$ cat src/rtl/computie_snoop_pkg.sv
// Shared types and byte constants for the Computie snooper host-command sequencer.
package computie_snoop_pkg;

  typedef enum logic [2:0] {
    StIdle,
    StRecord,
    StDump,
    StRespCode,
    StRespNl
  } seq_state_e;

  localparam logic [7:0] CmdRecord  = 8'h52;  // 'R'
  localparam logic [7:0] CmdDump    = 8'h44;  // 'D'
  localparam logic [7:0] CmdTrigger = 8'h54;  // 'T'
  localparam logic [7:0] CmdAbort   = 8'h58;  // 'X'

  localparam logic [7:0] RespOk      = 8'h4B;  // 'K'
  localparam logic [7:0] RespError   = 8'h45;  // 'E'
  localparam logic [7:0] RespAbort   = 8'h41;  // 'A'
  localparam logic [7:0] RespTimeout = 8'h4F;  // 'O'

  localparam logic [7:0] CharLf    = 8'h0A;
  localparam logic [7:0] CharCr    = 8'h0D;
  localparam logic [7:0] CharSpace = 8'h20;

  // Whitespace a terminal emits between commands; silently ignored when idle.
  function automatic logic is_blank(input logic [7:0] b);
    return (b == CharCr) || (b == CharLf) || (b == CharSpace);
  endfunction

endpackage

$ cat src/rtl/computie_snoop_sequencer_if.sv
// Command, response, snooper-control and dump streams around the sequencer.
interface computie_snoop_sequencer_if;

  logic       rx_valid;
  logic       rx_ready;
  logic [7:0] rx_data;
  logic       tx_valid;
  logic       tx_ready;
  logic [7:0] tx_data;
  logic       record_start;
  logic       record_end;
  logic       record_trigger;
  logic       dump_start;
  logic       dump_end;
  logic       snoop_valid;
  logic       snoop_ready;
  logic [7:0] snoop_data;
  logic       busy;

  modport master (
    input  rx_valid, rx_data, tx_ready, record_end, dump_end, snoop_valid, snoop_data,
    output rx_ready, tx_valid, tx_data, record_start, record_trigger, dump_start,
    output snoop_ready, busy
  );

  modport slave (
    output rx_valid, rx_data, tx_ready, record_end, dump_end, snoop_valid, snoop_data,
    input  rx_ready, tx_valid, tx_data, record_start, record_trigger, dump_start,
    input  snoop_ready, busy
  );

endinterface

$ cat src/rtl/computie_snoop_timeout.sv
// Saturating arm-timeout counter; expired flags the last permitted cycle while enabled.
module computie_snoop_timeout #(
  parameter int unsigned Limit = 1_000_000
) (
  input  logic comm_clock,
  input  logic comm_reset,
  input  logic clear,
  input  logic enable,
  output logic expired
);

  localparam int unsigned Width = (Limit == 0) ? 1 : $clog2(Limit + 1);
  localparam logic [Width-1:0] Last = Width'((Limit == 0) ? 0 : Limit - 1);
  localparam logic [Width-1:0] Max = '1;

  logic [Width-1:0] count_q, count_d;

  always_comb begin
    count_d = count_q;
    if (clear) begin
      count_d = '0;
    end else if (enable && (count_q != Max)) begin
      count_d = count_q + Width'(1);
    end
  end

  always_ff @(posedge comm_clock or posedge comm_reset) begin
    if (comm_reset) begin
      count_q <= '0;
    end else begin
      count_q <= count_d;
    end
  end

  assign expired = (Limit != 0) && enable && (count_q == Last);

endmodule

$ cat src/rtl/computie_snoop_sequencer.sv
// Host-command sequencer: decodes UART command bytes, drives record/dump controls and
// shares the UART transmitter between the dump stream and its own status responses.
module computie_snoop_sequencer
  import computie_snoop_pkg::*;
#(
  parameter int unsigned ARM_TIMEOUT = 1_000_000
) (
  input logic                         comm_clock,
  input logic                         comm_reset,
  computie_snoop_sequencer_if.master  bus
);

  seq_state_e state_q, state_d;
  logic [7:0] code_q, code_d;
  logic       trigger_q, trigger_d;
  logic [1:0] guard_q, guard_d;

  logic       rx_ready, rx_fire;
  logic       tx_valid, tx_fire, snoop_ready;
  logic [7:0] tx_data;
  logic       tmo_clear, tmo_expired, in_record;

  assign in_record = (state_q == StRecord);
  assign rx_ready  = (state_q == StIdle) || in_record;
  assign rx_fire   = bus.rx_valid && rx_ready;
  assign tx_fire   = tx_valid && bus.tx_ready;

  computie_snoop_timeout #(
    .Limit (ARM_TIMEOUT)
  ) u_timeout (
    .comm_clock (comm_clock),
    .comm_reset (comm_reset),
    .clear      (tmo_clear),
    .enable     (in_record),
    .expired    (tmo_expired)
  );

  always_comb begin
    state_d   = state_q;
    code_d    = code_q;
    trigger_d = 1'b0;
    guard_d   = guard_q;
    tmo_clear = 1'b0;
    unique case (state_q)
      StIdle: begin
        if (rx_fire) begin
          if (bus.rx_data == CmdRecord) begin
            state_d   = StRecord;
            tmo_clear = 1'b1;
          end else if (bus.rx_data == CmdDump) begin
            state_d = StDump;
            guard_d = 2'd0;
          end else if (!is_blank(bus.rx_data)) begin
            state_d = StRespCode;
            code_d  = RespError;
          end
        end
      end
      StRecord: begin
        // Buffer full outranks an abort, which outranks the timeout.
        if (bus.record_end) begin
          state_d = StRespCode;
          code_d  = RespOk;
        end else if (rx_fire && (bus.rx_data == CmdAbort)) begin
          state_d = StRespCode;
          code_d  = RespAbort;
        end else if (tmo_expired) begin
          state_d = StRespCode;
          code_d  = RespTimeout;
        end else if (rx_fire && (bus.rx_data == CmdTrigger)) begin
          trigger_d = 1'b1;
        end
      end
      StDump: begin
        guard_d = (guard_q == 2'd3) ? guard_q : guard_q + 2'd1;
        // The snooper's dump_end is stale for the first two DUMP cycles.
        if ((guard_q >= 2'd2) && bus.dump_end && !bus.snoop_valid) begin
          state_d = StRespCode;
          code_d  = RespOk;
        end
      end
      StRespCode: begin
        if (tx_fire) state_d = StRespNl;
      end
      StRespNl: begin
        if (tx_fire) state_d = StIdle;
      end
      default: state_d = StIdle;
    endcase
  end

  always_comb begin
    tx_valid    = 1'b0;
    tx_data     = 8'h00;
    snoop_ready = 1'b0;
    unique case (state_q)
      StDump: begin
        tx_valid    = bus.snoop_valid;
        tx_data     = bus.snoop_data;
        snoop_ready = bus.tx_ready;
      end
      StRespCode: begin
        tx_valid = 1'b1;
        tx_data  = code_q;
      end
      StRespNl: begin
        tx_valid = 1'b1;
        tx_data  = CharLf;
      end
      default: ;
    endcase
  end

  always_ff @(posedge comm_clock or posedge comm_reset) begin
    if (comm_reset) begin
      state_q   <= StIdle;
      code_q    <= 8'h00;
      trigger_q <= 1'b0;
      guard_q   <= 2'd0;
    end else begin
      state_q   <= state_d;
      code_q    <= code_d;
      trigger_q <= trigger_d;
      guard_q   <= guard_d;
    end
  end

  assign bus.rx_ready       = rx_ready;
  assign bus.tx_valid       = tx_valid;
  assign bus.tx_data        = tx_data;
  assign bus.snoop_ready    = snoop_ready;
  assign bus.record_start   = in_record;
  assign bus.record_trigger = trigger_q;
  assign bus.dump_start     = (state_q == StDump);
  assign bus.busy           = (state_q != StIdle);

endmodule
$ cat src/flat_wrapper.sv
// flat-port wrapper written by rule: the top's interface ports become plain ports
module computie_snoop_sequencer_flat import computie_snoop_pkg::*;
#(
  parameter int unsigned ARM_TIMEOUT = 1_000_000
)
  (comm_clock, comm_reset, bus_rx_valid, bus_rx_data, bus_tx_ready, bus_record_end, bus_dump_end, bus_snoop_valid, bus_snoop_data, bus_rx_ready, bus_tx_valid, bus_tx_data, bus_record_start, bus_record_trigger, bus_dump_start, bus_snoop_ready, bus_busy);
  computie_snoop_sequencer_if bus_i ();
  input logic comm_clock;
  input logic comm_reset;
  input wire logic [$bits(bus_i.rx_valid)-1:0] bus_rx_valid;
  input wire logic [$bits(bus_i.rx_data)-1:0] bus_rx_data;
  input wire logic [$bits(bus_i.tx_ready)-1:0] bus_tx_ready;
  input wire logic [$bits(bus_i.record_end)-1:0] bus_record_end;
  input wire logic [$bits(bus_i.dump_end)-1:0] bus_dump_end;
  input wire logic [$bits(bus_i.snoop_valid)-1:0] bus_snoop_valid;
  input wire logic [$bits(bus_i.snoop_data)-1:0] bus_snoop_data;
  output wire logic [$bits(bus_i.rx_ready)-1:0] bus_rx_ready;
  output wire logic [$bits(bus_i.tx_valid)-1:0] bus_tx_valid;
  output wire logic [$bits(bus_i.tx_data)-1:0] bus_tx_data;
  output wire logic [$bits(bus_i.record_start)-1:0] bus_record_start;
  output wire logic [$bits(bus_i.record_trigger)-1:0] bus_record_trigger;
  output wire logic [$bits(bus_i.dump_start)-1:0] bus_dump_start;
  output wire logic [$bits(bus_i.snoop_ready)-1:0] bus_snoop_ready;
  output wire logic [$bits(bus_i.busy)-1:0] bus_busy;
  assign bus_i.rx_valid = bus_rx_valid;
  assign bus_i.rx_data = bus_rx_data;
  assign bus_i.tx_ready = bus_tx_ready;
  assign bus_i.record_end = bus_record_end;
  assign bus_i.dump_end = bus_dump_end;
  assign bus_i.snoop_valid = bus_snoop_valid;
  assign bus_i.snoop_data = bus_snoop_data;
  assign bus_rx_ready = bus_i.rx_ready;
  assign bus_tx_valid = bus_i.tx_valid;
  assign bus_tx_data = bus_i.tx_data;
  assign bus_record_start = bus_i.record_start;
  assign bus_record_trigger = bus_i.record_trigger;
  assign bus_dump_start = bus_i.dump_start;
  assign bus_snoop_ready = bus_i.snoop_ready;
  assign bus_busy = bus_i.busy;
  computie_snoop_sequencer #(.ARM_TIMEOUT(ARM_TIMEOUT)) u_core (.comm_clock(comm_clock), .comm_reset(comm_reset), .bus(bus_i));
endmodule
$ cat config.mk
export PLATFORM = asap7
export DESIGN_NAME = computie_snoop_sequencer_flat
export DESIGN_NICKNAME = d
export VERILOG_FILES = /design/src/rtl/computie_snoop_pkg.sv /design/src/rtl/computie_snoop_sequencer_if.sv /design/src/rtl/computie_snoop_timeout.sv /design/src/rtl/computie_snoop_sequencer.sv /design/src/flat_wrapper.sv
export SDC_FILE = /design/constraint.sdc
export NUM_CORES = 1
export LEC_CHECK = 0
export ABC_CLOCK_PERIOD_IN_PS = 230
export BUFFER_PORTS_ARGS = -buffer_cell BUFx2_ASAP7_75t_R
export CAP_MARGIN = 5
export CORE_ASPECT_RATIO = 0.6
export CORE_MARGIN = 0.75
export CORE_UTILIZATION = 51
export CORNER = BC
export DETAILED_ROUTE_END_ITERATION = 8
export PLACE_DENSITY = 0.78
export RECOVER_POWER = 100
export SYNTH_ARGS = -nofsm -noshare
export SYNTH_HDL_FRONTEND = slang
export SYNTH_SLANG_ARGS = --single-unit
$ cat constraint.sdc
# times in ps, capacitances in fF
create_clock -name comm_clock -period 230 [get_ports comm_clock]
set_input_delay 46 -clock comm_clock [delete_from_list [all_inputs] [get_ports comm_clock]]
set_output_delay 46 -clock comm_clock [all_outputs]
set_load 2 [all_outputs]
==> impl_metrics.json, run 1 <==
{
  "ctsHoldBuffers": 0,
  "drc": 0,
  "cap_violations": 0,
  "worst_slew_pin_slew_ps": 99.5,
  "cts_sinks": 29,
  "routed_length_per_instance_um": 1.61,
  "port-buffer-count": 37,
  "critical-path-top-cell-by-count": "BUFx3",
  "min_path_cells": 2,
  "vias": 2337,
  "fill_cells": 283,
  "timing.hold.worst.start": "bus_rx_valid",
  "initial_utilization_pct": 53.9,
  "vdd_drop_max_uv": 9630,
  "core_um2": 51.0,
  "post-route-worst-setup-slack_ps": 1.58,
  "die_y_um": 7.19,
  "antenna_violation_net_count_after_detailed_routing": 0,
  "antenna_cells_inserted": 0,
  "die_area_um2": 78.9,
  "post_synth_main_area_contributors": "DFFASRHQNx1 40%, AND2x2 5.7%, AO21x1 4.8%, XOR2x2 4.7%, INVx1 4.3%",
  "fin_total_pwr_w": 0.00104,
  "gp_congestion": 0.558,
  "drive_above_1_share_pct": 44.7,
  "clock_tree.root_cell": "BUFx2",
  "max_root_sink_buffers": 2,
  "endpoint_kind": "primary output",
  "worst_skew_pair.late_latency_ps": 38,
  "cp_data_arrival_time_ps": 182,
  "postSynthRegisterBits": 29,
  "cpMaxStageDelayCell": "DFFASRHQNx1",
  "syn-instance-count": 203,
  "drt_first_pass_iters": 3,
  "worst_slew_slack_as_a_fraction_of_its_limit_pct": 68.9,
  "worst_hold_path_type": "in -> reg",
  "criticalPathCategory": "reg -> out",
  "final.setup.tns_ps": 0,
  "power.static_leakage_nw": 22.4,
  "timing.critical_path.buf_inv": 4,
  "dpl.hpwl_um": 420,
  "timing.critical_path.fanout_max": 7,
  "critPathMaxStageDelay_ps": 46,
  "overflow": 0,
  "critPathTopFamily": "buffers and inverters",
  "area_share_of_the_largest_cell_type_after_synthesis_pct": 40.0,
  "syn_area_per_cell_um2": 0.136,
  "grt_first_pass_wirelength_um": 915,
  "flow.area_growth_from_synthesis_pct": 35.3,
  "synthDistinctLibCells": 37,
  "cts-buffers-inserted": 5,
  "row_count": 20,
  "timing.hold.worst_endpoint": "u_core.bus.record_trigger",
  "reg2reg_capture_point": "u_core.state_q[1]",
  "crit_path_cell_trace": "BUFx3 -> OR3x1 -> INVx1 -> BUFx6f -> AO21x1 -> BUFx3",
  "cp_data_required_time_ps": 184,
  "floorplan.die.width_um": 11.0,
  "finalHoldViolCount": 0,
  "status": "completed",
  "global_route.usage.total_pct": 8.95,
  "worst_r2r_path_depth": 9,
  "pwr_density_cell_mw_per_mm2": 28000,
  "final-setup-viol-count": 0,
  "critical_path.reg2reg.startpoint": "u_core.state_q[2]",
  "io-pin-count": 38,
  "synthFlopType": "DFFASRHQNx1",
  "final_net_count": 333,
  "slew_viol_final": 0,
  "finClkSkew_ps": 3.43,
  "first_global_vias": 2027,
  "synth-seq-area-share_pct": 40.0,
  "tritoncts_clock_tree": "done",
  "netlist.top_cell.by_area": "DFFASRHQNx1",
  "fmaxAchievable_mhz": 4380,
  "synth.yosys.warnings": 1,
  "syn_std_cell_area_um2": 27.5,
  "preCtsSetupSlack_ps": 8.13,
  "min_period_ps": 228,
  "htreeDepth": 2,
  "rsz0062_at_grt": "yes",
  "utilization_pct": 72.9,
  "first_iter_violations": 31,
  "share_of_synthesized_flip_flops_with_an_asynchronous_set_or_reset_pct": 100,
  "route.detailed.vias_per_inst": 6.66,
  "fin_crit_sh_pct": 99.3,
  "clk_transition_reported_paths_ps": 23,
  "worstSetupStartpointType": "flop",
  "drt_wirelength_um": 565,
  "regToRegSetupSlack_ps": 6,
  "grt_max_degree": 30
}
-- placed cells by master (no fill, tap or decap), types with 4 or more instances in the layout --
cell type	count
BUFx2	37
OR3x1	8
BUFx6f	8
TIEHIx1	29
BUFx3	37
OR2x2	5
XOR2x2	8
AND4x1	4
NAND2x1	5
INVx1	26
DFFASRHQNx1	29
AND2x2	14
OR4x1	6
AO21x1	15
AND3x1	13
OAI21x1	10
OA211x2	4
AND2x4	5
NOR2x1	8
-- state kept, by name (all words and copies together) (netlist names) --
register,count
u_core.u_timeout.count_q,20
u_core.bus.record_trigger,1
u_core.guard_q,2
u_core.code_q,3
u_core.state_q,3
-- worst reg2reg max path, stage delays in order, from the launching register on --
cell and delay (ps):
DFFASRHQNx1 45, BUFx3 19, NAND2x2 12, INVx4 10, NAND2x2 12, OR5x1 33
OA21x2 22, AOI211x1 29, NAND2x1 16, AOI22x1 13
-- metal layers --
layer	up-vias	wire length [um]	track usage [%]
M1	887	-	-
M2	1248	239	23.6
M3	176	239	15.0
M4	26	72	3.07
M5	0	13	2.41
M6	0	0	0
M7	-	0	0
-- repair_timing --
item                                    CTS  global route
setup buffers                             9             4
endpoints found under the setup margin    8             6
gates resized for setup                   1            22
gates cloned                              0             0
pin swaps                                 1             6
-- power breakdown --
| part | internal [W] | total, W | switching [W] |
|---|---|---|---|
| registers | 0.000205 | 0.000237 | 0.0000318 |
| logic | 0.000358 | 0.000668 | 0.000310 |
| clock network | 0.0000631 | 0.000136 | 0.0000731 |
| total | 0.000626 | 0.00104 | 0.000415 |
-- final cells by class --
cell class	instances	area [um^2]	share of cell area [%]
multi-input cells	139	15.0	40.2
flip-flops and latches	29	11.0	29.5
repair buffers	77	6.74	18.1
inverters	29	1.36	3.64
tie cells	29	1.27	3.41
well taps	40	1.17	3.13
clock buffers	6	0.598	1.61
clock inverters	2	0.146	0.392
-- Yosys cell counts (2+ instances only) --
cell type / count
DFFASRHQNx1: 29
INVx1: 27
AND2x2: 18
AO21x1: 15
AND3x1: 13
OAI21x1: 10
NOR2x1: 8
OR3x1: 8
XOR2x2: 8
OR4x1: 6
NAND2x1: 5
OR2x2: 5
AND4x1: 4
BUFx2: 4
OA211x2: 4
AO32x1: 3
AOI211x1: 3
AOI21x1: 3
OA21x2: 3
OR3x2: 3
OR4x2: 3
OR5x1: 3
AOI22x1: 2
NAND2x2: 2
OR3x4: 2
-- cell families (layout without fill, tap and decap cells) --
kind of cell / after synthesis / after routing / share of synthesized area [%]
other: 1 / 29 / 0.159
AND/OR/NAND/NOR: 86 / 86 / 30.4
AO/OA/AOI/OAI: 44 / 44 / 17.8
buffers and inverters: 34 / 114 / 6.36
XOR/XNOR: 9 / 9 / 5.30
flip-flops: 29 / 29 / 40.0
-- stage by stage --
stage	hold WS, ps	area (um^2)	instances
after floorplan	37.9	28.7	231
after global placement	39.0	34.6	330
after detailed placement	39.6	34.6	330
after CTS	21.5	36.2	347
after global routing	20.2	37.2	351
final	22.4	37.2	351
-- worst max path at each step --
stage                                  from  slack (ps)  depth (start not counted)                           end
2_1_floorplan  u_core.u_timeout.count_q[10]         -18                          7  u_core.u_timeout.count_q[17]
3_3_place_gp                 bus_rx_data[0]           9                          8              u_core.code_q[2]
3_5_place_dp                 bus_rx_data[0]           8                          8              u_core.code_q[2]
4_1_cts                   u_core.state_q[1]           2                          6                  bus_tx_valid
5_1_grt                   u_core.state_q[1]          -2                          6                  bus_tx_valid
6_report                  u_core.state_q[1]           2                          6                  bus_tx_valid
No activity file was read; power rests on OpenSTA's default activity.
==> run 2: changes to the inputs <==
--- a/config.mk
+++ b/config.mk
@@ -6,8 +6,7 @@
 export NUM_CORES = 1
 export LEC_CHECK = 0
 export ABC_CLOCK_PERIOD_IN_PS = 230
-export BUFFER_PORTS_ARGS = -buffer_cell BUFx2_ASAP7_75t_R
-export CAP_MARGIN = 5
+export BUFFER_PORTS_ARGS = -buffer_cell BUFx3_ASAP7_75t_R
 export CORE_ASPECT_RATIO = 0.6
 export CORE_MARGIN = 0.75
 export CORE_UTILIZATION = 51
==> constraint.sdc (replaced) <==
# times in ps, capacitances in fF
create_clock -name comm_clock -period 230 [get_ports comm_clock]
set_input_delay 23 -clock comm_clock [delete_from_list [all_inputs] [get_ports comm_clock]]
set_output_delay 23 -clock comm_clock [all_outputs]
set_load 2 [all_outputs]
==> run 2 against run 1 <==
Worst hold slack got worse by 13 ps; cell count fell by 3.1%; critical path depth rose by 2; sequential share of layout area rose by 1.2 points; die area did not move; sequential power rose by 2%; critical endpoint is now u_core.state_q[0]; highest routed layer unchanged.
==> impl_metrics.json, run 2 (synthesized netlist as in run 1, its figures left out) <==
{
  "clk_transition_reported_paths_ps": 22,
  "p_int_w": 0.000560,
  "worst_slew_slack_as_a_fraction_of_its_limit_pct": 70.6,
  "gp_congestion": 0.552,
  "flow.area_growth_from_synthesis_pct": 30.2,
  "largest_register_ffs": 20,
  "global_route.usage.m2_pct": 22.6,
  "layout_commonest_cell": "BUFx3",
  "final.setup.tns_ps": 0,
  "post_dp_cell_area_um2": 34.8,
  "status": "completed",
  "power_switching_w": 0.000396,
  "grt_max_degree": 30,
  "drt_first_pass_iters": 2,
  "global_route.peak_usage_layer": "M2",
  "grt_first_pass_wirelength_um": 942,
  "vias": 2253,
  "clock_tree.root_cell": "BUFx2",
  "htreeDepth": 2,
  "drive_above_1_share_pct": 42.7,
  "endpoint_kind": "flop",
  "cp_data_required_time_ps": 257,
  "finalHoldViolCount": 0,
  "top_regs": "u_core.u_timeout.count_q x20, u_core.code_q x3, u_core.state_q x3",
  "cp_data_arrival_time_ps": 251,
  "critPathMaxStageDelay_ps": 59,
  "fin_crit_sh_pct": 97.3,
  "pwr_density_cell_mw_per_mm2": 26700,
  "overflow": 0,
  "initial_utilization_pct": 53.9,
  "finClkSkew_ps": 3.15,
  "fill_cells": 318,
  "utilization_pct": 70.2,
  "worstSetupStartpointType": "flop",
  "first_iter_violations": 23,
  "final_net_count": 322,
  "cts-buffers-inserted": 5,
  "p_seq_share_pct": 25.4,
  "critical-path-top-cell-by-count": "NAND2x2",
  "fmaxAchievable_mhz": 4470,
  "global_route.usage.m4_pct": 3.38,
  "power.static_leakage_nw": 20.7,
  "io-pin-count": 38,
  "antenna_violation_net_count_after_detailed_routing": 0,
  "worst_skew_pair.late_latency_ps": 38,
  "timing.hold.ws_ps": 9.50,
  "cpMaxStageDelayCell": "DFFASRHQNx1",
  "antenna_cells_inserted": 0,
  "row_count": 20,
  "vdd_drop_max_uv": 9230,
  "slew_viol_final": 0,
  "worst_slew_pin_slew_ps": 94.1,
  "drt_wirelength_um": 564,
  "final-setup-viol-count": 0,
  "min_period_ps": 224,
  "dpl.hpwl_um": 445,
  "grtUsagem3_pct": 16.3,
  "comb_power_share_pct": 61.4,
  "place_inst": 327,
  "routed_length_per_instance_um": 1.66,
  "mostFrequentLayoutCells": "50 x BUFx3, 29 x DFFASRHQNx1, 29 x TIEHIx1, 26 x INVx1, 21 x BUFx2",
  "port-buffer-count": 37,
  "max_root_sink_buffers": 2,
  "crit_path_cell_trace": "NAND2x2 -> INVx4 -> NAND2x2 -> OR5x1 -> OA21x2 -> AOI211x1 -> AO22x1 -> AOI22x1",
  "route.detailed.vias_per_inst": 6.63,
  "first_global_vias": 2135,
  "floorplan.die.width_um": 11.0,
  "clkPwrFrac_pct": 13.3,
  "worst_hold_path_type": "in -> reg",
  "tritoncts_clock_tree": "done",
  "timing.critical_path.fanout_max": 5,
  "global_route.usage.total_pct": 9.36,
  "final_cells": 340,
  "core_um2": 51.0,
  "switching_share_pct": 41.4,
  "die_y_um": 7.19,
  "cap_violations": 0,
  "criticalPathCategory": "reg -> reg",
  "design_area_um2": 35.8,
  "drc": 0,
  "largest-register": "u_core.u_timeout.count_q",
  "die_area_um2": 78.9,
  "cts_sinks": 29
}
[run 2: per-stage QoR]
step / worst slack (ps) / power, W
5_1_grt: -0.0581 / 0.000991
2_1_floorplan: -18.0 / 0.000665
6_report: 6.29 / 0.000955
3_5_place_dp: 7.49 / 0.000822
4_1_cts: 3.28 / 0.000946
3_3_place_gp: 9.60 / 0.000817
[run 2: layout make-up]
cell class	instances	area, um^2	share of cell area [%]
clock buffer	7	0.612	1.71
clock inverter	1	0.0729	0.204
inverter	29	1.36	3.79
multi-input combinational	139	14.7	41.1
sequential	29	11.0	30.7
tap	40	1.17	3.26
tie	29	1.27	3.54
timing repair buffer	66	5.61	15.7
[run 2: power groups by stage]
stage / clock (W) / combinational, W / sequential [W]
2_1_floorplan: 0 / 0.000417 / 0.000248
3_3_place_gp: 0 / 0.000572 / 0.000245
3_5_place_dp: 0 / 0.000576 / 0.000246
4_1_cts: 0.000127 / 0.000578 / 0.000241
5_1_grt: 0.000133 / 0.000614 / 0.000245
6_report: 0.000127 / 0.000586 / 0.000242
[run 2: worst max-delay path: cells and delay by family (launching register included)]
family,cells,cell delay (ps)
and+or+nand+nor,3,56
DFF,1,59
AOI/OAI and AO/OA,4,84
buffers and inverters,1,10
[run 2: worst paths after layout]
kind | from | end | slack (ps) | cells past startpoint
setup / recovery | u_core.state_q[2] | u_core.state_q[0] | 6 | 8
hold / removal | bus_rx_valid | u_core.bus.record_trigger | 9 | 3
setup reg to reg | u_core.state_q[2] | u_core.state_q[0] | 6 | 8
hold reg to reg | u_core.u_timeout.count_q[19] | u_core.u_timeout.count_q[19] | 41 | 1
max in group asynchronous | comm_reset | u_core.u_timeout.count_q[1] | 194 | 3
min in group asynchronous | comm_reset | u_core.u_timeout.count_q[10] | 13 | 3
[run 2: what timing repair did]
action / 4_1_cts / 5_1_grt
endpoints found under the hold margin: 1 / 0
hold buffers: 1 / 0
gates resized for setup: 0 / 2
setup buffers: 0 / 4
setup endpoints to repair: 0 / 10
[run 2: layer usage]
layer / share of wire (%) / wire, um
M7: 0 / 0
M5: 3.9 / 22
M6: 0 / 0
M3: 44 / 247
M2: 40 / 226
M4: 12 / 67
